$ cat src/rtl/core_step_ctrl.sv
// Run/halt/single-step clock-enable controller with cycle breakpoint for the CPU core.
// Optional build macro: STEP_DEBOUNCE_EN (treat i_step as a raw button: synchronise, debounce, edge-detect).
module core_step_ctrl #(
    parameter int unsigned DIV_WIDTH       = 32,
    parameter int unsigned CNT_WIDTH       = 32,
    parameter int unsigned DEBOUNCE_CYCLES = 16000
) (
    input  logic                 i_clk,
    input  logic                 i_reset,
    input  logic                 i_run,
    input  logic                 i_halt,
    input  logic                 i_step,
    input  logic [DIV_WIDTH-1:0] i_div,
    input  logic                 i_break_en,
    input  logic [CNT_WIDTH-1:0] i_break_cycle,
    output logic                 o_clk_en,
    output logic                 o_running,
    output logic [1:0]           o_state,
    output logic [CNT_WIDTH-1:0] o_cycle_count
);

    localparam logic [1:0] ST_HALT  = 2'b00;
    localparam logic [1:0] ST_RUN   = 2'b01;
    localparam logic [1:0] ST_STEP  = 2'b10;
    localparam logic [1:0] ST_BREAK = 2'b11;

    logic [1:0]           state_q, state_d;
    logic [DIV_WIDTH-1:0] presc_q, presc_d;
    logic [CNT_WIDTH-1:0] count_q;
    logic                 en_q, en_d;
    logic                 running_q;
    logic                 step_pulse;
    logic                 break_hit;

    if (DEBOUNCE_CYCLES == 0) begin : g_bad_debounce_cfg
        $error("core_step_ctrl: DEBOUNCE_CYCLES must be nonzero");
    end

`ifdef STEP_DEBOUNCE_EN
    localparam int unsigned DB_W = $clog2(DEBOUNCE_CYCLES + 1);

    logic            sync1_q, sync2_q, db_level_q, db_prev_q;
    logic [DB_W-1:0] db_cnt_q;

    // Accept a new button level only after it has differed from the current one for DEBOUNCE_CYCLES cycles.
    always_ff @(posedge i_clk) begin
        if (i_reset) begin
            sync1_q    <= 1'b0;
            sync2_q    <= 1'b0;
            db_level_q <= 1'b0;
            db_prev_q  <= 1'b0;
            db_cnt_q   <= '0;
        end else begin
            sync1_q   <= i_step;
            sync2_q   <= sync1_q;
            db_prev_q <= db_level_q;
            if (sync2_q == db_level_q) begin
                db_cnt_q <= '0;
            end else if (db_cnt_q == DB_W'(DEBOUNCE_CYCLES - 1)) begin
                db_level_q <= sync2_q;
                db_cnt_q   <= '0;
            end else begin
                db_cnt_q <= db_cnt_q + DB_W'(1);
            end
        end
    end

    assign step_pulse = db_level_q & ~db_prev_q;
`else
    assign step_pulse = i_step;
`endif

    // The pulse currently on o_clk_en is the one that would bring the count to the break value.
    assign break_hit = (state_q == ST_RUN) && en_q && i_break_en &&
                       (CNT_WIDTH'(count_q + CNT_WIDTH'(1)) == i_break_cycle);

    // Next state; en_d schedules the enable pulse for the following cycle.
    always_comb begin
        state_d = state_q;
        presc_d = presc_q;
        en_d    = 1'b0;
        case (state_q)
            ST_HALT, ST_BREAK: begin
                if (i_halt) begin
                    state_d = ST_HALT;
                end else if (step_pulse) begin
                    state_d = ST_STEP;
                    en_d    = 1'b1;
                end else if (i_run) begin
                    state_d = ST_RUN;
                    presc_d = '0;
                end
            end
            ST_STEP: begin
                state_d = ST_HALT;
            end
            ST_RUN: begin
                if (i_halt) begin
                    state_d = ST_HALT;
                end else if (break_hit) begin
                    state_d = ST_BREAK;
                end else if (presc_q >= i_div) begin
                    en_d    = 1'b1;
                    presc_d = '0;
                end else begin
                    presc_d = DIV_WIDTH'(presc_q + DIV_WIDTH'(1));
                end
            end
            default: begin
                state_d = ST_HALT;
            end
        endcase
    end

    always_ff @(posedge i_clk) begin
        if (i_reset) begin
            state_q   <= ST_HALT;
            presc_q   <= '0;
            en_q      <= 1'b0;
            running_q <= 1'b0;
            count_q   <= '0;
        end else begin
            state_q   <= state_d;
            presc_q   <= presc_d;
            en_q      <= en_d;
            running_q <= (state_d == ST_RUN);
            if (en_q) begin
                count_q <= CNT_WIDTH'(count_q + CNT_WIDTH'(1));
            end
        end
    end

    assign o_clk_en      = en_q;
    assign o_running     = running_q;
    assign o_state       = state_q;
    assign o_cycle_count = count_q;

endmodule

$ cat config.mk
export PLATFORM = asap7
export DESIGN_NAME = core_step_ctrl
export DESIGN_NICKNAME = d
export VERILOG_FILES = /design/src/rtl/core_step_ctrl.sv
export SDC_FILE = /design/constraint.sdc
export NUM_CORES = 1
export LEC_CHECK = 0
export ABC_AREA = 1
export BUFFER_PORTS_ARGS = -buffer_cell BUFx2_ASAP7_75t_R
export CORE_MARGIN = 2.5
export CORE_UTILIZATION = 52
export CORNER = TC
export CTS_BUF_LIST = BUFx4_ASAP7_75t_R BUFx8_ASAP7_75t_R BUFx16f_ASAP7_75t_R
export CTS_CLUSTER_SIZE = 20
export DETAILED_ROUTE_END_ITERATION = 8
export GPL_ROUTABILITY_DRIVEN = 0
export MAX_ROUTING_LAYER = M5
export PLACE_DENSITY = 0.82
export RECOVER_POWER = 25
export SYNTH_ARGS = -nofsm -noshare
export SYNTH_HDL_FRONTEND = slang
export SYNTH_SLANG_ARGS = --single-unit
$ cat constraint.sdc
# times in ps, capacitances in fF
create_clock -name i_clk -period 1071 [get_ports i_clk]
set_clock_uncertainty 20 [all_clocks]
set_input_delay 53.55 -clock i_clk [delete_from_list [all_inputs] [get_ports i_clk]]
set_output_delay 53.55 -clock i_clk [all_outputs]
set_load 2 [all_outputs]
# Word-level counts from Yosys, hierarchy flattened
# Cells that the tools add are included.
# op_classes
add_sub_neg	2
n_lt_le_gt_ge	1
eq_ne	10
muxes	19
reduce_logical	7
# ops
op	count
two-way mux 32 bit	6
adder 32 x 1 -> 32 bit (second input constant)	2
one-hot mux 32 bit (2 select lines)	1
== test 32 bit	1
>= comparator 32 bit	1
two-way mux 2 bit	5
inequality test 2 bit (second input constant)	5
one-hot mux 2 bit (3 select lines)	1
AND reduction 6 bit	1
two-way mux 1 bit	5
== test 2 x 1 -> 1 bit (second input constant)	2
== test 2 bit (second input constant)	2
logical AND 1 bit	3
logical NOT 2 bit	1
one-hot mux 1 bit (2 select lines)	1
nonzero test 2 bit	1
OR reduction 2 bit	1
# word_totals
register_bits	68
input_bits	70
output_inout_bits	36
word_cells	44

# Logic depth before layout (Yosys ltp)
# Gate-level depths: netlist of run 1.
# logic_depth
depth_word	8
depth_mapped	18
depth_no_buf	16

# Worst setup path after synthesis of run 1
# No wires, ideal clock.
# synth_path
kind	register to register
start	register count_q[3] (netlist: o_cycle_count[3])
end	register presc_q[12]
setup_ps	21.5
t_arrival_ps	429.3
required_ps	1029.5
slack_ps	600.2
stages_incl_launch_ff	18
path_buffers	2
period_less_slack_ps	470.8
path_cell_list	DFFHQNx1 -> NOR2x1 -> NAND2x2 -> NOR2x2 -> NAND2x2 -> INVx2 -> NOR2x2 -> XOR2x1 -> NOR2x1 -> NAND2x1 -> NOR2x1 -> NAND2x1 -> NOR2x1 -> AOI21x1 -> BUFx6f -> BUFx12f -> NAND3x1 -> AOI21x1
# synth_between
elab_chain_cells	5
# synth_rtl
element	line_no	text
start, declared	29	logic [CNT_WIDTH-1:0] count_q;
start signal, assigned	128	count_q <= CNT_WIDTH'(count_q + CNT_WIDTH'(1));
adder 32 x 1 -> 32 bit	75	(CNT_WIDTH'(count_q + CNT_WIDTH'(1)) == i_break_cycle);
== test 32 bit	75	
logical AND 1 bit	74	assign break_hit = (state_q == ST_RUN) && en_q && i_break_en &&
inequality test 2 bit (no line)	-	
AND reduction 6 bit (no line)	-	
end signal, assigned	124	presc_q <= presc_d;
end, declared	28	logic [DIV_WIDTH-1:0] presc_q, presc_d;
# Every way passes these cells.
# A chain may end at the register's enable or synchronous reset.

# Worst setup path in the final report of run 1
# layout_path
start	register count_q[0] (netlist: o_cycle_count[0])
end	register presc_q[10]
# The elaborated chain is that of the path after synthesis.

==> results.md, run 1 <==
Status:
- The flow ran to the end, and the final reports show no timing, DRC or antenna violations.

Clock network:
- The level count of the clock H-tree is 3.
- The clock tree from TritonCTS is built.
- The count of buffers added by post-CTS timing repair for setup is 0.
- The tree built by TritonCTS fans out to a little under 70 sinks.
- Post-CTS repair changed the size of 0 cells.
- The clock latency at the later pin of the worst-skew pair is around 66 ps.
- The clock passes through at most 2 buffers.
- After clock tree synthesis, the clock-pin slew on the worst setup and hold paths is 24 ps.
- In this run, CTS created clock tree buffers numbering 9.
- The cell sitting at the root of the clock tree is a BUFx4.

Detailed routing:
- The post-detailed-route count of antenna-violating nets is 0.
- The DRC marker count from the first detailed-route iteration is 140.
- The DRC violation count after routing is 0.
- The post-detailed-route wirelength per cell is a little over 2 µm.
- The final route contains 7717 vias.
- For this run, the detailed router's first-pass iteration total came to 4.
- The via count normalized by instance count is approximately 7.
- The routed design has 2280 µm of wire.

Cells and area:
- At the end of the flow, the number of nets in the layout was between 1000 and 1500.
- In the final layout, flip-flops and latches occupy between 15 and 20 µm².
- In the final layout, the multi-input gates occupy around 77 µm².
- From synthesis to final layout, the design area changed by 8.98%.
- Fill cells in the final layout number 1103.
- The fraction of layout cells with a size suffix above 1 is approximately 27%.
- The total inserted antenna cells is 0.
- For this run, the share of the core covered by cells in the final layout is 57.9%.

Synthesis:
- The most area-hungry cell type in the Yosys netlist is DFFHQNx1.
- Each instance of the synthesized netlist takes up on average 0.114 µm².
- The share of the synthesized area in the top cell type is a little under a fifth.
- Sequential cells were found to cover about a fifth of the synthesized design area.
- The total number of yosys warnings is 1.
- Counting flops with an async set or reset pin after synthesis yields a share of 0%.
- The flip-flop and latch count after synthesis is 68.
- Counting distinct cell types in the post-synthesis netlist gives 39.
- The main flop type after synthesis is DFFHQNx1.
- Sorting the synthesized cells by area gives the leading types as DFFHQNx1, NOR2x1, NAND2x1.
- By count the netlist is led by NOR2x1, INVx1, NAND2x1, OAI21x1.
- The number of nets produced by synthesis is 998.
- After synthesis the cells add up to around 110 µm².
- The number of instances in the synthesized netlist is roughly 930.
- The most frequent cell after synthesis is NOR2x1.

Setup path:
- The worst setup path is launched from a flop.
- The critical path goes through NOR2x2 -> NAND2x2 -> NOR2x2 -> NAND2x2 -> NOR2x1 -> NAND2x1 -> NAND2x1 -> XNOR2x1 -> NOR2x1 -> NAND2x1 -> NOR2x1 -> AOI21x1 -> BUFx3 -> NAND2x2 -> INVx2 -> AOI21x1.
- The critical path in this run is classified as reg -> reg.
- The family with the most delay on the worst path is simple AND/OR/NAND/NOR gates.
- For the worst setup path, the data required time is about 1100 ps.
- The number of cell instances on the worst register-to-register path is 16.
- The slowest stage of the critical path belongs to the cell DFFHQNx1.
- Setup slack on the worst reg-to-reg path comes out at 463 ps.
- In this run the worst path has a maximum fanout of 34.
- The critical path runs through a total of 16 cells.
- On the worst path, the slowest cell contributes a delay of 86 ps.
- The worst path arrival time is 640 ps.
- The number of buffer and inverter stages on the critical path is 2.
- The capturing element type of the critical path is a flop.

Timing:
- The portion of the clock cycle consumed by the worst path in the final layout is 56.7%.
- The count of endpoints failing setup in the final report is 0.
- After layout, the worst setup slack is between 400 and 500 ps.
- Setup repair after global routing left no endpoint under its margin.
- The highest achievable clock rate is 1.65 GHz.
- After routing, the total negative slack on setup checks comes to 0 ps.
- The number of pins with negative max-slew slack in the final report was 0.
- The number of endpoints with negative hold slack in the final report came to 0.
- For the pin with the worst max-slew slack, the measured transition is 253 ps.
- The clock period could shrink to 608 ps.
- The worst hold margin is about 12 ps.
- The worst max-slew margin expressed relative to the limit is 20.9%.

Floorplanning:
- For this configuration, the core starts out at a cell density of 53.1%.
- The core region is 199 µm².
- The y dimension of the die is 19.3 µm.
- The floorplan step defined a die boundary enclosing ~370 µm².
- The total I/O pin count is 106.
- Row generation in the floorplan step produced 52 rows.
- From left edge to right edge, the die measures 19.3 µm.

GRT:
- The first global-routing pass estimated ~3600 µm of wire.
- The number of global-route vias before repair was roughly 7400.
- The maximum number of pins on one net before global-route repair is 42.
- The overflow left after global routing is 0.
- The total track usage is 9.75%.

Place:
- The minimum setup slack after placement is 471 ps.
- The quantity of I/O buffers inserted on ports is 105.
- The placed wire-length estimate after detailed placement is 1870 µm.

Pwr:
- The power density over the cells is 1650 nW/µm².
- The completed layout was analyzed and its total power is 0.190 mW.
- For this design the static power due to leakage is about 96 nW.
- The worst-case vdd ir drop is slightly below 0.0006 V.

Job:
- The number of maximum-capacitance constraint violations is 0.

Hold path:
- The class of the tightest hold or removal check is in -> reg.
- The instance count along the most critical hold path is 4.
[power breakdown]
part | leakage, nW | switching, mW | internal, mW | total (mW)
registers | 15.0 | 0.00419 | 0.0781 | 0.0823
logic | 78.9 | 0.0282 | 0.0198 | 0.0480
clock network | 2.45 | 0.0308 | 0.0293 | 0.0601
[timing repair]
item	CTS	global route
setup endpoints to repair	0	0
hold endpoints to repair	1	1
hold buffers	1	1
[worst reg2reg max path: stages, from the launching register on]
cell and delay [ps]:
DFFHQNx1 86, NOR2x2 49, NAND2x2 50, NOR2x2 48, NAND2x2 38, NOR2x1 23, NAND2x1 16, NAND2x1 17
XNOR2x1 28, NOR2x1 16, NAND2x1 12, NOR2x1 17, AOI21x1 12, BUFx3 58, NAND2x2 67, INVx2 22
AOI21x1 14
[cell families (layout without fill, tap and decap cells)]
family	after synthesis	in the layout	share of synthesized area (%)
AND/OR/NAND/NOR	415	415	39.9
AO/OA/AOI/OAI	230	230	24.8
buffers and inverters	160	251	8.54
flip-flops	68	68	18.7
XOR/XNOR	45	45	6.88
adder cells (fa/ha/maj)	10	10	1.24
[worst paths after layout]
| check | from | to |
|---|---|---|
| worst max register to register | o_cycle_count[0] | presc_q[10] |
| worst min-delay path | i_step | o_clk_en |
| worst max-delay path | o_cycle_count[0] | presc_q[10] |
| worst min register to register | presc_q[31] | presc_q[31] |
[per-layer routing]
metal  wire (µm)  vias to the layer above  share of wire (%)  track usage (%)
M4           266                       65                 12             2.84
M6             0                        0                  0                -
M1             -                     3191                  -                -
M2           809                     4081                 35             15.8
M7             0                        -                  0                -
M3          1110                      380                 49             15.3
M5            95                        0                4.2             2.38
[registers in the layout, indices dropped and copies added (netlist names)]
| name | cells |
|---|---|
| o_cycle_count | 32 |
| o_state | 2 |
| o_clk_en | 1 |
| o_running | 1 |
| presc_q | 32 |
[placed cells by master, fill, tap and decap left out, types with 2 or more instances in the layout]
cell / n
XOR2x2: 28
BUFx4: 9
OR2x2: 12
AOI211x1: 2
BUFx3: 4
AO21x1: 28
OR4x1: 2
DFFHQNx1: 68
XNOR2x1: 2
XOR2x1: 3
NAND3x1: 56
AND2x2: 22
OR3x1: 7
NAND2x1: 114
AOI22x1: 7
OA211x2: 21
INVx1: 121
NOR2x2: 6
XNOR2x2: 12
NOR3x1: 10
BUFx8: 2
OA22x2: 4
OAI21x1: 71
MAJx2: 10
AND4x1: 3
INVx2: 5
NAND2x2: 7
AND5x1: 3
AOI21x1: 68
OA21x2: 25
AO22x1: 3
NOR2x1: 145
AND3x1: 25
BUFx2: 107
[area by class of cell]
class,count,area share [%]
Clock buffer,12,1.38
Clock inverter,4,0.290
Inverter,124,4.73
Multi-Input combinational cell,700,66.7
Sequential cell,68,17.2
Tap cell,104,2.63
Timing Repair Buffer,111,7.06
[through the flow]
| stage | area (µm²) | std cells |
|---|---|---|
| after global placement | 113 | 1105 |
| after detailed placement | 113 | 1105 |
| final | 115 | 1123 |
| after floorplan | 106 | 928 |
| after CTS | 115 | 1122 |
| after global routing | 115 | 1123 |
No activity file was read; power rests on OpenSTA's default activity.
==> run 2, diff against run 1 <==
--- a/config.mk
+++ b/config.mk
@@ -5,7 +5,7 @@
 export SDC_FILE = /design/constraint.sdc
 export NUM_CORES = 1
 export LEC_CHECK = 0
-export ABC_AREA = 1
+export ABC_AREA = 0
 export BUFFER_PORTS_ARGS = -buffer_cell BUFx2_ASAP7_75t_R
 export CORE_MARGIN = 2.5
 export CORE_UTILIZATION = 52
@@ -15,7 +15,7 @@
 export DETAILED_ROUTE_END_ITERATION = 8
 export GPL_ROUTABILITY_DRIVEN = 0
 export MAX_ROUTING_LAYER = M5
-export PLACE_DENSITY = 0.82
+export PLACE_DENSITY = 0.83
 export RECOVER_POWER = 25
 export SYNTH_ARGS = -nofsm -noshare
 export SYNTH_HDL_FRONTEND = slang
==> constraint.sdc (replaced) <==
# times in ps, capacitances in fF
create_clock -name i_clk -period 640 [get_ports i_clk]
set_clock_uncertainty 20 [all_clocks]
set_input_delay 32 -clock i_clk [delete_from_list [all_inputs] [get_ports i_clk]]
set_output_delay 32 -clock i_clk [all_outputs]
set_load 2 [all_outputs]
==> run 2 against run 1 <==
Compared with the run above:
- largest cell class unchanged
- die area shrank 13%
- sequential share of layout area grew 3.2 points
- clock-buffer cell count is the same
- routed wire length shrank 9.5%
- clock power grew 75%
==> results.md, run 2 <==
Status:
- The run finished with clean final reports.

Pwr:
- The sequential share of power is 46.4%.
- The worst-case vdd ir drop is 0.00113 V.
- The clock network burns 38.1% of the power.
- The power spent charging and discharging nets is 0.0735 mW.
- The switching share of total power is 26.7%.
- The cell-internal power is 0.201 mW.
- The proportion of power drawn by combinational gates is 15.5%.
- The power density over the cells is 2820 nW/µm².
- Summed over all cells, the static leakage comes to just under 90 nW.

Synthesis:
- Each instance of the synthesized netlist takes up on average 0.126 µm².
- By count the netlist is led by DFFHQNx1, INVx1, OR3x1, XNOR2x2, OR4x1.
- After synthesis, the largest family of logic cells by area is simple AND/OR/NAND/NOR gates.
- The number of nets produced by synthesis is 764.
- The synthesized-area fraction occupied by xor and xnor cells is 10.7%.
- The synthesized netlist devotes 24.9% of its cell area to compound gates.
- The proportion of synthesized chip area in sequential cells is between 20 and 25%.
- The synthesized design contains 68 register bits.
- For this run, the number of Yosys warnings is 1.
- The cell area after technology mapping is 87.3 µm².
- The simple-gate portion of the synthesized area is between 30% and 40%.
- The number of instances in the synthesized netlist is roughly 700.
- The share of the synthesized area in the top cell type is 22.7%.
- The main flop type after synthesis is DFFHQNx1.
- DFFHQNx1 takes more of the synthesized area than any other cell.
- The netlist uses 47 different library cells.
- For this run, asynchronously set or reset flops after synthesis account for 0%.
- Among all cell types in the netlist, the one instantiated most often is DFFHQNx1.
- The adder and majority gate portion of the synthesized area is less than 1%.
- By area the synthesized netlist is led by DFFHQNx1, XNOR2x2, OR3x1.

Floorplanning:
- After floorplanning, the core was divided into between 40 and 50 placement rows.
- The die width is 18.0 µm.
- The y dimension of the die is 18.0 µm.
- The area inside the core boundary is 164 µm².
- The starting density of the core is roughly 53%.
- The total I/O pin count is 106.
- The die area is approximately 320 µm².

GRT:
- The number of global-route vias before repair is 6340.
- For this run, global-route usage on M4 was measured as approximately 3.7%.
- The M3 global-route usage is 14.1%.
- For this run, the total global-route usage over all layers was measured as 9.85%.
- The maximum number of pins on one net before global-route repair is 37.
- The overflow left after global routing is 0.
- The first global-routing pass estimated 3200 µm of wire.
- The global-route layer with the greatest usage is M2.
- Global routing used 16.0% of the available M2 tracks.

Timing:
- For the pin with the worst max-slew slack, the measured transition is 157 ps.
- In this run the tightest slew margin relative to its limit is 50.8%.
- The number of endpoints with negative hold slack in the final report is 0.
- For this run, the top clock speed supported by timing is 1.71 GHz.
- After layout, the worst path uses 91.5% of the clock period.
- Setup violations remaining at the end of the flow were counted as 0.
- The number of pins with negative max-slew slack in the final report came to 0.
- Adding up every negative setup slack in the final design gives 0 ps.
- Setup repair after global routing left no endpoint under its margin.
- The smallest clock period supported by the final layout is computed as 585 ps.

Hold path:
- The worst min-delay path startpoint is i_run.
- The worst hold path terminates at o_state[0].
- The worst hold path was traced through 5 stages.
- The class of the tightest hold or removal check is in -> reg.

Detailed routing:
- The via count normalized by instance count is roughly 8.
- The via count is 6973.
- The DRC violation count after routing is 0.
- The DRC marker count from the first detailed-route iteration is 204.
- The final wirelength is ~2100 µm.
- The detail route stage leaves a number of antenna-violating nets equal to 0.
- After detailed routing, the average wire length per cell comes to 2.33 µm.
- The first TritonRoute pass finished after 4 iterations.

Setup path:
- The critical path class is reg -> reg.
- The number of cell instances on the worst register-to-register path is 10.
- The worst path arrival time is around 630 ps.
- The capturing element type of the critical path is a flop.
- The worst register-to-register path has a setup slack of about 55 ps.
- The endpoint identified for the worst register-to-register timing path is o_clk_en.
- Data on the critical path is required at its endpoint by 680 ps.
- The nature of the critical path startpoint is a flop.
- In this run the worst path has a maximum fanout of 36.
- The critical register-to-register path startpoint is o_cycle_count[7].

Place:
- Summing all placed instances gives a cell area of 95.2 µm².
- The HPWL after detailed placement is 1630 µm.
- The quantity of I/O buffers inserted on ports is around 110.

Clock network:
- In this run the clock root is driven by a BUFx4.
- The level count of the clock H-tree is 3.
- Hold repair after CTS inserted 4 buffers.
- Clock latency on the worst-skew pair, taken at its later pin, is 65 ps.
- The clock-pin slew on the worst setup and hold paths is 24 ps.
- The number of gates given a new drive strength after cts is 0.
- The worst-case clock buffer depth is 2.
- The number of clock buffers added by TritonCTS is 9.
- The count of buffers added by post-CTS timing repair for setup is 0.
- The clock tree from TritonCTS is built.
- The number of sinks on the clock net is slightly below 70.

Cells and area:
- Cells fill about three fifths of the core in the end.
- The net total in the final layout is 857.
- The final cell area excluding filler cells is 97.5 µm².
- In the layout the commonest cells are BUFx2, DFFHQNx1, INVx1, OR3x1, XNOR2x2.
- Cells with a size suffix above 1 make up 41.4% of the layout.
- Leaving out fill and tap cells, the most frequent cell in the layout is BUFx2.
- The total inserted antenna cells is 0.
- From synthesis to final layout, the design area changed by 11.7%.

Job:
- The tool flagged a number of max-cap violations equal to 0.
## run 2: cell types whose count changed after synthesis, moves of 11 or more
cell	delta
OR5x1	+11
OAI21x1	-48
NAND2x1	-84
NAND3x1	-52
NOR2x1	-127
OR2x2	+17
OA31x2	+12
INVx1	-58
XNOR2x2	+30
AOI21x1	-60
XOR2x2	-15
OR4x1	+38
OR3x1	+56
## run 2: worst max-delay path, cell delays in order, from the launching register on
cell and delay (ps):
DFFHQNx1 79, OR4x1 65, OR3x1 71, XNOR2x2 41
AND5x1 41, AND5x1 43, AND5x1 41, AND5x2 61
BUFx10 45, NOR3x1 25, OA211x2 34
## run 2: worst max path at each step
stage | cells past startpoint | endpoint | start | slack, ps
2_1_floorplan | 11 | presc_q[9] | o_cycle_count[3] | 123
3_3_place_gp | 10 | o_clk_en | o_cycle_count[7] | 75
3_5_place_dp | 10 | o_clk_en | o_cycle_count[7] | 70
4_1_cts | 10 | o_clk_en | o_cycle_count[7] | 66
5_1_grt | 10 | o_clk_en | o_cycle_count[7] | 46
6_report | 10 | o_clk_en | o_cycle_count[7] | 55
## run 2: cell type report
| cell class | instances | area [µm²] |
|---|---|---|
| inverter | 63 | 2.76 |
| tap | 94 | 2.74 |
| clock buffer | 12 | 1.74 |
| timing repair buffer | 121 | 9.16 |
| fill | 860 | 66.3 |
| clock inverter | 4 | 0.292 |
| multi-input combinational | 524 | 61.0 |
| sequential | 68 | 19.8 |
## run 2: power by group through the flow
stage               clock [mW]  combinational, mW  sequential [mW]
floorplan                    0             0.0300            0.132
global placement             0             0.0417            0.133
detailed placement           0             0.0419            0.133
CTS                      0.105             0.0424            0.128
global route             0.109             0.0443            0.128
finish                   0.105             0.0425            0.128
## run 2: layer usage
metal / wire, µm / part of all wire [%]
M7: 0 / 0
M6: 0 / 0
M5: 112 / 5.4
M4: 278 / 13
M3: 945 / 46
M2: 730 / 35
## run 2: logic make-up after synthesis
logic type               Yosys count
XOR/XNOR                          58
buffers and inverters            102
flip-flops                        68
AO/OA/AOI/OAI                    169
adder cells (fa/ha/maj)            6
AND/OR/NAND/NOR                  291
## run 2: stage by stage
| step | cells | setup slack (ps) | power (mW) | hold slack [ps] |
|---|---|---|---|---|
| 4_1_cts | 886 | 66.3 | 0.275 | 4.00 |
| 3_3_place_gp | 866 | 75.5 | 0.175 | 40.8 |
| 6_report | 886 | 54.6 | 0.275 | 7.29 |
| 3_5_place_dp | 866 | 69.8 | 0.175 | 41.1 |
| 5_1_grt | 886 | 45.9 | 0.281 | 5.36 |
| 2_1_floorplan | 694 | 123 | 0.162 | 32.5 |
==> run 3, diff against run 2 <==
--- a/config.mk
+++ b/config.mk
@@ -7,13 +7,14 @@
 export LEC_CHECK = 0
 export ABC_AREA = 0
 export BUFFER_PORTS_ARGS = -buffer_cell BUFx2_ASAP7_75t_R
-export CORE_MARGIN = 2.5
+export CORE_MARGIN = 3
 export CORE_UTILIZATION = 52
 export CORNER = TC
 export CTS_BUF_LIST = BUFx4_ASAP7_75t_R BUFx8_ASAP7_75t_R BUFx16f_ASAP7_75t_R
 export CTS_CLUSTER_SIZE = 20
 export DETAILED_ROUTE_END_ITERATION = 8
 export GPL_ROUTABILITY_DRIVEN = 0
+export HOLD_SLACK_MARGIN = 10.0
 export MAX_ROUTING_LAYER = M5
 export PLACE_DENSITY = 0.83
 export RECOVER_POWER = 25
==> run 3 against run 2 <==
Compared with the run above:
- sequential share of layout area grew 0.14 points
- routed wire length increased by 2.4%
- sequential power is essentially flat
- maximum frequency rose by 2.6%
- global-route usage decreased by 0.91 points
- design area down 0.69%
- combinational power is essentially flat
- non-clock buffer count rose by 1
- via count grew 0.60%
- critical path depth unchanged
- first-iteration DRC count did not move
- clock power shrank 26%
==> results.md, run 3 (same netlist as run 2, synthesis figures left out) <==
Setup path:
- In this design, the critical path's most frequently occurring cell is AND5x1.
- Together, buffers and inverters on the worst path number 1.
- The critical path in this run is classified as reg -> reg.
- The critical-path maximum fanout is 18.
- In this run the worst setup path begins at o_cycle_count[7].
- The kind of cell with the highest combined delay along the critical path is simple AND/OR/NAND/NOR gates.
- The nature of the critical path startpoint is a flop.
- The critical path crosses 10 cells after its start point.
- The end point of the critical path is presc_q[30].
- The cell with the largest stage delay on the worst path is DFFHQNx1.
- STA classifies the critical path endpoint as a flop.
- The worst register-to-register path has a depth of 10.
- The setup slack of the worst register-to-register path is 70 ps.
- The signal on the critical path passes through OR4x1 -> OR3x1 -> XNOR2x2 -> AND5x1 -> AND5x1 -> AND5x1 -> AND5x2 -> BUFx6f -> OAI21x1 -> OA211x2.
- The endpoint identified for the worst register-to-register timing path is presc_q[30].
- The critical register-to-register path startpoint is o_cycle_count[7].
- The data required time of the critical path is 681 ps.
- For the worst setup path, the data arrival time is 611 ps.
- The delay of the slowest cell on the worst path is 79 ps.

Clock network:
- The clock latency at the later pin of the worst-skew pair is roughly 65 ps.
- Counting every sink on the clock net gives 68.
- The level count of the clock H-tree is 3.
- The count of buffers added by post-CTS timing repair for setup is 0.
- The number of gates given a new drive strength after cts is 0.
- Hold repair after CTS inserted 6 buffers.
- The clock root buffer is BUFx4.
- After clock tree synthesis, the clock-pin slew on the worst setup and hold paths is around 23 ps.
- TritonCTS built the clock tree.
- The worst-case clock buffer depth is 2.
- The CTS buffer count is 9.

Detailed routing:
- After the first detailed-routing iteration, the DRC count stood at 204.
- The final layout contains routed wiring with a total length of 2120 µm.
- The post-detailed-route count of antenna-violating nets is 0.
- The first detailed-routing pass ran for 4 iterations.
- The via count normalized by instance count is approximately 7.9.
- The DRC violation count after routing is 0.
- Dividing the detail-routed wire length by the instance count gives roughly 2.4 µm.
- The detailed router placed 7015 vias in this run.

GRT:
- The number of global-route vias before repair is 6411.
- The wire length of the first global-routing pass is 3240 µm.
- The total track usage is 8.94%.
- Global routing finished with a remaining overflow of 0.
- The maximum number of pins on one net before global-route repair is 35.

Floorplanning:
- The die is 19.0 µm tall.
- The number of cell rows is 47.
- In this run the standard cell core region covers 164 µm².
- The die area is 359 µm².
- The starting density of the core is between 50% and 60%.
- The die width is 19.0 µm.
- For this design the top-level I/O count stands at roughly 110.

Timing:
- The worst path needs 570 ps of the cycle, external delays included.
- The highest achievable clock rate is 1.75 GHz.
- The worst max-slew margin expressed relative to the limit is roughly half.
- Setup repair after global routing left no endpoint under its margin.
- The slew at the pin with the worst max-slew slack is 156 ps.
- The number of endpoints with negative hold slack in the final report was 0.
- The number of pins with negative max-slew slack in the final report is 0.
- Setup total negative slack on the finished layout was measured at 0 ps.
- The count of endpoints failing setup in the final report is 0.
- The portion of the clock cycle consumed by the worst path in the final layout is 89.1%.

Place:
- Including well taps, the total number of placed cells is 865.
- After legalization and detailed placement, the total HPWL measured around 1700 µm.
- During placement, the flow inserted port buffers numbering between 100 and 150.

Cells and area:
- The area overhead of the layout relative to synthesis is 11.0%.
- The count of filler cells inserted in the layout is around 900.
- The total inserted antenna cells is 0.
- The final layout contains 858 nets.
- After the flow finishes, the layout carries non-filler instances totaling 886.
- The fraction of layout cells with a size suffix above 1 is around two fifths.
- The library cells used most frequently in the layout, excluding fill and tap cells, are BUFx2, DFFHQNx1, INVx1, OR3x1, XNOR2x2.
- The library cell used most frequently in the layout, excluding fill and tap cells, is BUFx2.

Job:
- Max-cap violations in this run came to 0.

Pwr:
- The proportion of power drawn by combinational gates is 17.0%.
- In this run the power density over the cells is 2560 nW/µm².
- The leakage power of the design is 85.5 nW.
- In this run, the clock network consumes 31.4% of the power.
- The power spent charging and discharging nets is 0.0698 mW.
- Net switching is 28.1% of the power.
- After layout, the design draws a total of 0.248 mW.
- The sequential share of power is 51.6%.
- The worst-case vdd ir drop is around 0.0009 V.
- The internal portion of the total power is 0.178 mW.

Hold path:
- In this run the worst hold path is classified as in -> reg.

Status:
- The run finished with clean final reports.
## run 3: per-layer routing
metal  GRT usage (%)  wire (µm)
M4              3.53        275
M3              13.1        993
M2              14.2        747
M6                 -          0
M5              2.74         99
M7                 -          0
## run 3: cell type report
class | count | area (µm²) | area share, %
repair buffers | 122 | 9.14 | 9.44
flip-flops and latches | 68 | 19.8 | 20.5
clock buffers | 10 | 1.02 | 1.05
well taps | 94 | 2.74 | 2.83
inverters | 63 | 2.76 | 2.85
clock inverters | 5 | 0.350 | 0.361
multi-input cells | 524 | 61.0 | 63.0
## run 3: worst reg2reg max path, stage by stage, from the launching register on
cell and delay [ps]:
DFFHQNx1 79, OR4x1 65, OR3x1 72, XNOR2x2 43
AND5x1 41, AND5x1 42, AND5x1 41, AND5x2 68
BUFx6f 44, OAI21x1 15, OA211x2 37
## run 3: how the worst min path moves through the flow
stage	start	end	slack (ps)	cells after the start
4_1_cts	i_step	o_state[0]	17	5
2_1_floorplan	i_step	o_state[0]	32	2
6_report	i_step	o_state[0]	18	5
5_1_grt	i_step	o_state[0]	15	5
3_5_place_dp	i_halt	o_state[0]	41	2
3_3_place_gp	i_halt	o_state[0]	41	2
## run 3: power groups by stage
stage	Clock [mW]	Sequential, mW	Combinational [mW]
after floorplan	0	0.132	0.0300
after global placement	0	0.133	0.0413
after detailed placement	0	0.134	0.0414
after CTS	0.0787	0.128	0.0422
after global routing	0.0835	0.128	0.0440
final	0.0780	0.128	0.0422
## run 3: per-stage QoR
step           util [%]  area [µm²]  hold WS [ps]  worst slack (ps)
6_report           59.1        96.8          18.0              69.7
5_1_grt            59.1        96.8          14.7              61.4
4_1_cts            59.1        96.9          16.6              75.7
3_5_place_dp       58.0        95.0          40.8              80.7
3_3_place_gp       58.0        95.0          40.6              86.4
2_1_floorplan         -        87.3          32.5               123
